===== src/rtl/dmem_pkg.sv =====
// Shared types and constants for the MEM-stage data-memory controller.
package dmem_pkg;

    localparam int unsigned DMEM_ADDR_W = 32;
    localparam int unsigned DMEM_DATA_W = 32;
    localparam int unsigned WORD_OFF    = 2;

    typedef enum logic [1:0] {
        IDLE = 2'd0,
        REQ  = 2'd1,
        DONE = 2'd2
    } state_t;

endpackage


===== src/rtl/dmem_ctrl.sv =====
// MEM-stage data-memory controller: one word access per load/store over req/ack, stalling the pipeline.
// Optional DMEM_ALIGN_CHECK_EN: misaligned requests skip memory and set the sticky misalign_o flag.
module dmem_ctrl
    import dmem_pkg::*;
#(
    parameter int unsigned ADDR_W = DMEM_ADDR_W,
    parameter int unsigned DATA_W = DMEM_DATA_W
) (
    input  logic              clk_i,
    input  logic              rst_i,
    input  logic              MemRead_i,
    input  logic              MemWrite_i,
    input  logic [ADDR_W-1:0] Addr_i,
    input  logic [DATA_W-1:0] WriteData_i,
    output logic              stall_o,
    output logic [DATA_W-1:0] ReadData_o,
    output logic              mem_req_o,
    output logic              mem_we_o,
    output logic [ADDR_W-1:0] mem_addr_o,
    output logic [DATA_W-1:0] mem_wdata_o,
    input  logic              mem_ack_i,
    input  logic [DATA_W-1:0] mem_rdata_i
`ifdef DMEM_ALIGN_CHECK_EN
    ,
    output logic              misalign_o
`endif
);

    state_t            r_state;
    state_t            w_next;
    logic [ADDR_W-1:0] r_addr;
    logic [DATA_W-1:0] r_wdata;
    logic [DATA_W-1:0] r_rdata;
    logic              r_we;
    logic              w_access;
    logic              w_misaligned;
    logic              w_issue;

    assign w_access = MemRead_i | MemWrite_i;

`ifdef DMEM_ALIGN_CHECK_EN
    logic r_misalign;

    assign w_misaligned = (Addr_i[WORD_OFF-1:0] != '0);
    assign misalign_o   = r_misalign;

    always_ff @(posedge clk_i or posedge rst_i) begin
        if (rst_i) begin
            r_misalign <= 1'b0;
        end else if (r_state == IDLE && w_access && w_misaligned) begin
            r_misalign <= 1'b1;
        end
    end
`else
    logic w_unused_offset;

    assign w_misaligned    = 1'b0;
    assign w_unused_offset = ^Addr_i[WORD_OFF-1:0];
`endif

    assign w_issue = (r_state == IDLE) & w_access & ~w_misaligned;

    always_comb begin
        w_next = r_state;
        case (r_state)
            IDLE:    if (w_access) w_next = w_misaligned ? DONE : REQ;
            REQ:     if (mem_ack_i) w_next = DONE;
            // Inputs during DONE are the request just serviced; never re-issue it.
            DONE:    w_next = IDLE;
            default: w_next = IDLE;
        endcase
    end

    always_ff @(posedge clk_i or posedge rst_i) begin
        if (rst_i) begin
            r_state <= IDLE;
        end else begin
            r_state <= w_next;
        end
    end

    always_ff @(posedge clk_i or posedge rst_i) begin
        if (rst_i) begin
            r_addr  <= '0;
            r_wdata <= '0;
            r_we    <= 1'b0;
        end else if (w_issue) begin
            r_addr  <= {Addr_i[ADDR_W-1:WORD_OFF], {WORD_OFF{1'b0}}};
            r_wdata <= WriteData_i;
            r_we    <= ~MemRead_i;
        end
    end

    always_ff @(posedge clk_i or posedge rst_i) begin
        if (rst_i) begin
            r_rdata <= '0;
        end else if (r_state == REQ && mem_ack_i && !r_we) begin
            r_rdata <= mem_rdata_i;
        end
    end

    assign stall_o     = ((r_state == IDLE) & w_access) | (r_state == REQ);
    assign mem_req_o   = (r_state == REQ);
    assign mem_we_o    = r_we;
    assign mem_addr_o  = r_addr;
    assign mem_wdata_o = r_wdata;
    assign ReadData_o  = r_rdata;

endmodule

===== config.mk =====
export PLATFORM = ihp-sg13g2
export DESIGN_NAME = dmem_ctrl
export DESIGN_NICKNAME = d
export VERILOG_FILES = /design/src/rtl/dmem_pkg.sv /design/src/rtl/dmem_ctrl.sv
export SDC_FILE = /design/constraint.sdc
export NUM_CORES = 1
export LEC_CHECK = 0
export BUFFER_PORTS_ARGS = -buffer_cell sg13g2_buf_2
export CAP_MARGIN = 20
export CORE_MARGIN = 24
export CORE_UTILIZATION = 45
export DETAILED_ROUTE_END_ITERATION = 12
export GPL_TIMING_DRIVEN = 0
export PLACE_DENSITY_LB_ADDON = 0.05
export RECOVER_POWER = 25
export SYNTH_ARGS = -nofsm -noshare
export SYNTH_HDL_FRONTEND = slang
export SYNTH_SLANG_ARGS = --single-unit

===== constraint.sdc =====
create_clock -name clk_i -period 2.55 [get_ports clk_i]
set_input_delay 0.1275 -clock clk_i [delete_from_list [all_inputs] [get_ports clk_i]]
set_output_delay 0.1275 -clock clk_i [all_outputs]
set_load 0.02 [all_outputs]

---- After elaboration in Yosys (flattened, before gate mapping) ----
Cells that the tools add are included.
cells by class
  reductions and logical operators ........ 5
  mux-type cells .......................... 3
  bitwise logic cells ..................... 4
  equality and inequality tests ........... 3
operators with widths
  operator                                                         count
  2-bit 2-to-1 mux                                                 2
  2-bit case mux with 2 select lines                               1
  2-bit by 1-bit == test with 1-bit output, second input constant  1
  1-bit logical AND                                                2
  2-bit zero test                                                  1
  2-bit by 1-bit != test with 1-bit output, second input constant  1
  2-bit != test, second input constant                             1
  1-bit bitwise OR                                                 2
  2-bit AND reduction                                              1
  1-bit bitwise AND                                                1
  1-bit zero test                                                  1
  1-bit NOT                                                        1
word-level totals
  bits in registers ....................... 97
  input bits .............................. 101
  word-level logic and storage cells ...... 20
  output and inout bits ................... 99

---- Depth between registers and ports, before layout ----
Gate-level depths: netlist (run 1).
  depth after elaboration ................. 3
  depth in mapped cells ................... 5
  gate-level depth less buffers ........... 3

---- Least setup slack after synthesis (run 1) ----
No wires, ideal clock.
  path type ............................... reg2reg
  start point ............................. reg r_state[0]
  end point ............................... reg r_rdata[0] (netlist: ReadData_o[0])
  data arrival time ....................... 0.809 ns
  path buffers ............................ 2
  clock period less this slack ............ 0.931 ns
  data required time ...................... 2.428 ns
  setup time .............................. 0.122 ns
  cell stages (with the launch flop) ...... 6
  slack ................................... 1.619 ns
  cell sequence ........................... dfrbpq_1 > nor2b_2 > and2_1 > buf_8 > buf_16 > mux2_1
on the way
  longest elaborated chain between the ends .. 3
ends and longest elaborated chain
  what                                      RTL line         RTL
  start, declared                           dmem_ctrl.sv:29  state_t r_state;
  start signal, assigned                    dmem_ctrl.sv:78  r_state <= w_next;
  2-bit by 1-bit == test with 1-bit output  -
  via mem_req_o                             dmem_ctrl.sv:17  output logic mem_req_o,
  1-bit logical AND (2 in series)           dmem_ctrl.sv:97  end else if (r_state == REQ && mem_ack_i && !r_we) begin
  end signal, assigned                      dmem_ctrl.sv:98  r_rdata <= mem_rdata_i;
  end, declared                             dmem_ctrl.sv:33  logic [DATA_W-1:0] r_rdata;
The timed path passes the listed nets, and every way through them passes these cells.
A chain may end at the register's enable or synchronous reset.

---- Worst setup path after layout (run 1) ----
  start point ............................. reg r_state[0]
  end point ............................... reg r_rdata[11] (netlist: ReadData_o[11])
on the way
  longest elaborated chain between the ends .. 3
ends and longest elaborated chain
  what                                      RTL line
  2-bit by 1-bit == test with 1-bit output  dmem_ctrl.sv:97
  1-bit logical AND (2 in series)           dmem_ctrl.sv:97
Every way passes these cells.

==> results of run 1 <==
==> synthesized netlist by cell type <==
cell type / instances / area [um^2]
nor2_1: 2 / 14.5
buf_8: 2 / 47.2
and2_1: 2 / 18.1
dfrbpq_1: 97 / 4750
buf_1: 2 / 14.5
nor2b_2: 2 / 25.4
a21oi_1: 3 / 27.2
inv_1: 1 / 5.44
nor3_1: 1 / 9.07
mux2_1: 92 / 1670
nor2_2: 1 / 10.9
tielo: 1 / 7.26
mux2_2: 2 / 39.9
buf_16: 9 / 408
nor2b_1: 2 / 18.1
==> state kept, by name, indices dropped and copies added, names as in the netlist <==
| register | flops |
|---|---|
| ReadData_o | 32 |
| mem_wdata_o | 32 |
| mem_addr_o | 30 |
| r_state | 2 |
| mem_we_o | 1 |
==> timing repair <==
action | in CTS | in global routing
hold buffers | 97 | 0
hold endpoints to repair | 96 | 0
gates resized for setup | 0 | 0
==> metrics by stage <==
step	setup TNS [ps]	std cells
after global routing	0	569
after global placement	-9650	415
final	0	569
after detailed placement	0	440
after CTS	0	569
after floorplan	0	220
==> worst max-delay path: stages (launching register included) <==
cell and delay (ps):
dfrbpq_1 220, nor2b_1 160, and2_1 130, buf_8 100
buf_16 70, buf_1 200, mux2_1 220
==> per-layer routing <==
metal,vias up,global-route usage [%]
Metal1,1536,-
Metal3,36,11.3
Metal4,0,0.717
Metal2,1353,21.3
Metal5,-,0
==> final cells by class <==
class	instances	area share (%)
Sequential cell	97	42.9
Timing Repair Buffer	317	31.9
Multi-Input combinational cell	107	16.5
Buffer	13	4.24
Clock buffer	17	3.54
Clock inverter	15	0.737
Tie cell	2	0.131
Inverter	1	0.0491
==> logic make-up (layout without fill, tap and decap cells) <==
group | after synthesis | in the layout | share of synthesized area (%)
AND/OR/NAND/NOR | 10 | 10 | 1.36
buffers and inverters | 14 | 363 | 6.73
AO/OA/AOI/OAI | 3 | 3 | 0.385
flip-flops | 97 | 97 | 67.2
multiplexers | 94 | 94 | 24.2
other | 1 | 2 | 0.103
==> worst min path at each step <==
| stage | from | endpoint |
|---|---|---|
| floorplan | MemRead_i | mem_we_o$_DFFE_PP0P_ |
| global placement | MemRead_i | mem_we_o$_DFFE_PP0P_ |
| detailed placement | MemRead_i | mem_we_o$_DFFE_PP0P_ |
| CTS | MemWrite_i | r_state[0]$_DFFE_PP0P_ |
| global route | MemWrite_i | r_state[0]$_DFFE_PP0P_ |
| finish | MemWrite_i | r_state[0]$_DFFE_PP0P_ |
==> power breakdown <==
| part | internal (W) | switching, W | total, W |
|---|---|---|---|
| logic | 0.00110 | 0.000956 | 0.00206 |
| clock network | 0.000491 | 0.000381 | 0.000872 |
| registers | 0.00306 | 0.000235 | 0.00329 |
| total | 0.00465 | 0.00157 | 0.00622 |
==> results.ini, run 1 <==
[run_status]
outcome=complete, but fails checks
violations=max-fanout violations

[timing]
setup_viol=0
min_period_over_period_pct=47.8
worstMarginPinSlew_ps=247
max_freq_mhz=820
fin_skew_ps=2.70
rsz0062_at_grt=false
relSlewSlack_pct=90.2
finalHoldViolCount=0
slew_viol_final=0
drv_fanout=1
worst_slack_ps=1330
timing.hold.ws_ps=25.7
fin_crit_ps=1220

[detailed_routing]
wl_metal4_um=446
drtPass1Iterations=4
num_vias=2925
wl_um=18100
wl_metal2_um=10500
viasPerCell=5.14
drt_iter0_markers=145
drc=0
top_layer=Metal4
routedWlPerCell_um=31.9
wl_metal3_um=7170
detail-route-antenna-nets=0

[clocking]
clock_path_buffers=2
htree_levels=4
clkTransAtPathRegs_ps=40
cts_root_buffer=buf_4
cts_made_buffers=17
clock_latency_ps=330
cts.sinks=97
postCtsSetupBuffers=0
cts_tree=done

[pwr]
power_density_nw_per_um2=561
power_w=0.00622
leakage_nw=378
peakVddDrop_mv=10.5

[layout]
final_util_pct=73.1
fillers=601
layout_commonest_cell=buf_2
syn_to_final_growth_pct=56.8
nets=657
diodes=0
drive_gt1_share_pct=39.9
final_cell_mix=buf_2 (195), dfrbpq_1 (97), dlygate4sd3_1 (97), mux2_1 (92), buf_1 (27)
seq_area_um2=4750
fin_area_um2=11100
multi_input_area_um2=1830

[worst_hold_path]
hold_depth=3
hp-class=input port to flop

[floorplan]
rows=32
tapCellCount=0
ios=200
start_util_pct=46.6
die-area_um2=30000
die_height_um=173
die_w_um=173
design.core.area_um2=15200

[global_route]
grt_pass1_vias=3339
track_usage_pct=8.02
antenna_found_initial=0
grt_max_degree=17
overflow=0
grt_pass1_wl_um=26600

[yosys]
syn_inst=219
ys_seq_elements=97
seq_area_frac_synth_pct=67.2
syn_area_um2=7070
synthDistinctLibCells=15
yosys_warnings=1
avgSynthCellArea_um2=32.3

[setup_path]
critPathKind=flop to flop
start_kind=flop
endpoint=ReadData_o[11]$_DFFE_PP0P_
critPathMaxFanout=8
startpoint=r_state[0]$_DFFE_PP0P_
worst_ep_required_time_ps=2760
arrival_ps=1430
rrSetupSlack_ps=1330
critPathCaptureType=flop
r2r_cells=6
worst_r2r_endpoint=ReadData_o[11]$_DFFE_PP0P_
reg2reg_from=r_state[0]$_DFFE_PP0P_

[place]
hpwlAfterDp_um=13300
dp_slack_ps=1350
gp_congestion=0.584
placed_area_um2=9020
portBuffers=195

[run]
drv_cap=0

No activity file was read; power rests on OpenSTA's default activity.
==> run 2: changes to the inputs <==
==> constraint.sdc (replaced) <==
create_clock -name clk_i -period 1.3 [get_ports clk_i]
set_input_delay 0.065 -clock clk_i [delete_from_list [all_inputs] [get_ports clk_i]]
set_output_delay 0.065 -clock clk_i [all_outputs]
set_load 0.02 [all_outputs]
==> run 2 against run 1 <==
The run still ends with max-fanout violations unresolved. Fmax is 1.6% higher. Count of clock-buffer cells in the layout did not move. First-iteration DRC count is 25% lower. Clock power rose by 96%. Hold slack improved by 130 ps. Global-route usage up 0.16 points. Sequential share of layout area is 0.084 points lower. Largest power group unchanged.
==> results.ini, run 2 (synthesized netlist as in run 1, its figures left out) <==
[clocking]
clock_path_buffers=2
cts_root_buffer=buf_4
cts_tree=done
cts.sinks=97
htree_levels=4
cts_made_buffers=17
clock_latency_ps=330
clkTransAtPathRegs_ps=40

[pwr]
leakage_nw=378
peakVddDrop_mv=18.5
power_density_nw_per_um2=1100

[detailed_routing]
top_layer=Metal4
routedWlPerCell_um=32.3
num_vias=2920
wl_um=18400
wl_metal3_um=7750
wl_metal2_um=10500
detail-route-antenna-nets=0
wl_metal4_um=114
drc=0
drt_iter0_markers=109
drtPass1Iterations=4
viasPerCell=5.12

[place]
hpwlAfterDp_um=13600
dp.cells=440
gp_congestion=0.589
portBuffers=195

[timing]
setup_viol=0
worstMarginPinSlew_ps=241
fin_crit_ps=1200
rsz0062_at_grt=false
min_period_over_period_pct=92.3
finalHoldViolCount=0
relSlewSlack_pct=90.4
max_freq_mhz=833
drv_fanout=1
slew_viol_final=0
fin_skew_ps=1.53

[layout]
layoutNonFillerInstCount=570
final_cell_mix=buf_2 (196), dlygate4sd3_1 (98), dfrbpq_1 (97), mux2_1 (92), buf_1 (26)
fillers=585
layout_commonest_cell=buf_2
drive_gt1_share_pct=40.2
nets=658
diodes=0
final_util_pct=73.3
syn_to_final_growth_pct=57.1

[global_route]
grt_pass1_wl_um=26900
overflow=0
track_usage_pct=8.18
grt_max_degree=17
antenna_found_initial=0
grt_pass1_vias=3320

[floorplan]
ios=200
die_height_um=173
tapCellCount=0
design.core.area_um2=15200
start_util_pct=46.6
die-area_um2=30000
rows=32
die_w_um=173

[setup_path]
critPathMaxFanout=8
critPathKind=flop to flop
start_kind=flop
arrival_ps=1410
rrSetupSlack_ps=100
critPathCaptureType=flop
worst_ep_required_time_ps=1510

[run_status]
violations=max-fanout violations
outcome=complete, but fails checks

[worst_hold_path]
hp-class=input port to asynchronous set/reset pin

[run]
drv_cap=0

-- run 2: changes by cell type in the layout (fill, tap and decap cells not counted), sizes merged --
cell / delta
dlygate4sd3: +1
-- run 2: stage by stage --
step,hold WS [ps],worst slack [ps],setup TNS (ps),cell area [um^2],total power [W]
final,156,99.7,0,11100,0.0123
after CTS,116,85.2,0,11100,0.0123
after global routing,168,11.8,0,11100,0.0128
after detailed placement,217,97.4,0,9030,0.0104
after floorplan,137,179,0,7080,0.00872
after global placement,214,-215,-19010,8850,0.0103
-- run 2: power by group --
part | internal (W) | total, W | switching [W]
logic | 0.00216 | 0.00407 | 0.00191
clock network | 0.000963 | 0.00171 | 0.000752
registers | 0.00600 | 0.00648 | 0.000485
-- run 2: critical path, stage by stage, from the launching register on --
cell and delay (ps):
dfrbpq_1 210, nor2_2 100, nor2b_2 140, buf_8 130, buf_16 90, buf_1 210
mux2_1 220
-- run 2: repair_timing --
| action | 4_1_cts | 5_1_grt |
|---|---|---|
| gates resized for setup | 0 | 1 |
| setup buffers | 0 | 0 |
| setup endpoints to repair | 0 | 2 |
| hold buffers | 98 | 0 |
| hold endpoints to repair | 97 | 0 |
-- run 2: final timing paths --
path,start,to,cells after the start
max,r_state[0]$_DFFE_PP0P_,mem_addr_o[12]$_DFFE_PP0P_,6
min,rst_i,mem_wdata_o[19]$_DFFE_PP0P_,3
max reg2reg,r_state[0]$_DFFE_PP0P_,mem_addr_o[12]$_DFFE_PP0P_,6
min reg2reg,ReadData_o[15]$_DFFE_PP0P_,ReadData_o[15]$_DFFE_PP0P_,1
max in group asynchronous,rst_i,ReadData_o[13]$_DFFE_PP0P_,5
min in group clk_i,Addr_i[9],mem_addr_o[9]$_DFFE_PP0P_,3
-- run 2: area by class of cell --
type,instances,area (um^2),share of cell area [%]
multi-input combinational,107,1830,16.5
tie,2,14.5,0.131
timing repair buffer,318,3550,32.0
buffer,13,470,4.23
clock inverter,15,81.6,0.736
clock buffer,17,392,3.53
sequential,97,4750,42.8
inverter,1,5.44,0.0490
-- run 2: metal layers --
| metal | GRT usage [%] | vias up |
|---|---|---|
| Metal4 | 0 | 0 |
| Metal2 | 21.5 | 1367 |
| Metal1 | - | 1535 |
| Metal5 | 0 | - |
| Metal3 | 12.2 | 18 |
==> run 3: changes to the inputs <==
--- a/config.mk
+++ b/config.mk
@@ -10,9 +10,11 @@
 export CORE_MARGIN = 24
 export CORE_UTILIZATION = 45
 export DETAILED_ROUTE_END_ITERATION = 12
+export GPL_ROUTABILITY_DRIVEN = 1
 export GPL_TIMING_DRIVEN = 0
 export PLACE_DENSITY_LB_ADDON = 0.05
 export RECOVER_POWER = 25
+export REMOVE_ABC_BUFFERS = 1
 export SYNTH_ARGS = -nofsm -noshare
 export SYNTH_HDL_FRONTEND = slang
 export SYNTH_SLANG_ARGS = --single-unit
==> run 3 against run 2 <==
The flow still finishes with violations (max-fanout violations). Final area down 3.4%. Core utilization down 2.5 points. Routed wire length down 1.6%. Final cell count down 0.70%. Sequential power about the same. Fmax down 6.8%. Combinational power down 6.9%. Register-to-register slack worse by 90 ps. Die area unchanged. Hold slack better by 47 ps.
==> results.ini, run 3 (synthesized netlist as in run 1, its figures left out) <==
[detailed_routing]
routedWlPerCell_um=32.0
drc=0
detail-route-antenna-nets=0
num_vias=2893
drt_iter0_markers=110
wl_um=18100
viasPerCell=5.11
drtPass1Iterations=4

[clocking]
clock_path_buffers=2
cts.sinks=97
cts_root_buffer=buf_4
cts_made_buffers=17
clkTransAtPathRegs_ps=40
htree_levels=4
cts_tree=done
clock_latency_ps=330

[timing]
min_period_over_period_pct=99.1
drv_fanout=1
fin_skew_ps=3.13
worstMarginPinSlew_ps=249
finalHoldViolCount=0
setup_viol=0
relSlewSlack_pct=90.1
slew_viol_final=0
rsz0062_at_grt=true
fin_crit_ps=1290
timing.hold.ws_ps=203
max_freq_mhz=776

[layout]
diodes=0
drive_gt1_share_pct=40.3
layoutNonFillerInstCount=566
syn_to_final_growth_pct=51.7
final_cell_mix=buf_2 (205), dlygate4sd3_1 (98), dfrbpq_1 (97), mux2_1 (92), buf_1 (23)
nets=654
layout_commonest_cell=buf_2

[pwr]
power_density_nw_per_um2=1120
leakage_nw=389
peakVddDrop_mv=11.5
power_w=0.0120

[floorplan]
rows=32
die-area_um2=30000
start_util_pct=46.6
die_w_um=173
tapCellCount=0
die_height_um=173
ios=200
design.core.area_um2=15200

[setup_path]
crit_buf_inv=3
critPathMaxFanout=8
crit_path_frequent_cell=buf_2
critPathKind=flop to flop
crit_slowest_cell=dfrbpq_1
path_cells=nor2b_2 -> and2_1 -> buf_1 -> buf_2 -> buf_2 -> mux2_2
arrival_ps=1510
slowest_delay_ps=220
worst_ep_required_time_ps=1520
critPathCaptureType=flop
start_kind=flop
cp_top_family=buffers and inverters

[global_route]
antenna_found_initial=0
grt_max_degree=17
grt_pass1_wl_um=26400
grt_pass1_vias=3355
track_usage_pct=8.05
overflow=0

[place]
gp_congestion=0.584
portBuffers=195
hpwlAfterDp_um=13400
dp.cells=436

[run]
drv_cap=0

[run_status]
violations=max-fanout violations
outcome=complete, but fails checks

[worst_hold_path]
hp-class=input port to asynchronous set/reset pin

-- run 3: repair_timing --
action	CTS	global route
setup buffers	0	0
hold endpoints to repair	97	0
setup endpoints to repair	41	48
gates resized for setup	8	4
hold buffers	98	0
-- run 3: through the flow --
step | setup TNS (ps) | instance area, um^2 | util [%] | setup WS [ps]
after floorplan | -89520 | 6600 | - | -644
after global placement | -182270 | 8370 | 55.3 | -1310
after detailed placement | -2920 | 8620 | 56.9 | -152
after CTS | 0 | 10700 | 70.7 | 2.71
after global routing | -974 | 10700 | 70.7 | -70.5
final | 0 | 10700 | 70.7 | 11.8
-- run 3: cell type report --
| class | count | area [um^2] |
|---|---|---|
| Clock buffer | 17 | 392 |
| Clock inverter | 15 | 81.6 |
| Fill cell | 622 | 4430 |
| Inverter | 1 | 5.44 |
| Multi-Input combinational cell | 107 | 1830 |
| Sequential cell | 97 | 4750 |
| Tie cell | 2 | 14.5 |
| Timing Repair Buffer | 327 | 3640 |
-- run 3: per-layer routing --
metal	share of wire [%]	GRT usage [%]	routed length, um
Metal2	57	20.6	10300
Metal3	43	12.4	7770
Metal4	0.42	0.102	77
Metal5	0	0	0
-- run 3: worst reg2reg max path, stage delays in order (launching register included) --
cell and delay, ps:
dfrbpq_1 220, nor2b_2 140, and2_1 100, buf_1 140, buf_2 190, buf_2 180, mux2_2 200
-- run 3: path summary, 6_finish.rpt --
check                      cells after the start                       start  slack [ps]                         end
setup / recovery                               6      r_state[0]$_DFFE_PP0P_          10  ReadData_o[25]$_DFFE_PP0P_
hold / removal                                 4                       rst_i         200  mem_wdata_o[6]$_DFFE_PP0P_
setup reg to reg                               6      r_state[0]$_DFFE_PP0P_          10  ReadData_o[25]$_DFFE_PP0P_
hold reg to reg                                1  mem_wdata_o[5]$_DFFE_PP0P_         320  mem_wdata_o[5]$_DFFE_PP0P_
max in group asynchronous                      6                       rst_i         550  mem_addr_o[23]$_DFFE_PP0P_
min in group clk_i                             3                   mem_ack_i         270      r_state[1]$_DFFE_PP0P_
-- run 3: power by group --
part	total, W	switching, W	internal [W]
registers	0.00647	0.000471	0.00600
logic	0.00379	0.00187	0.00193
clock network	0.00171	0.000742	0.000963
total	0.0120	0.00308	0.00889
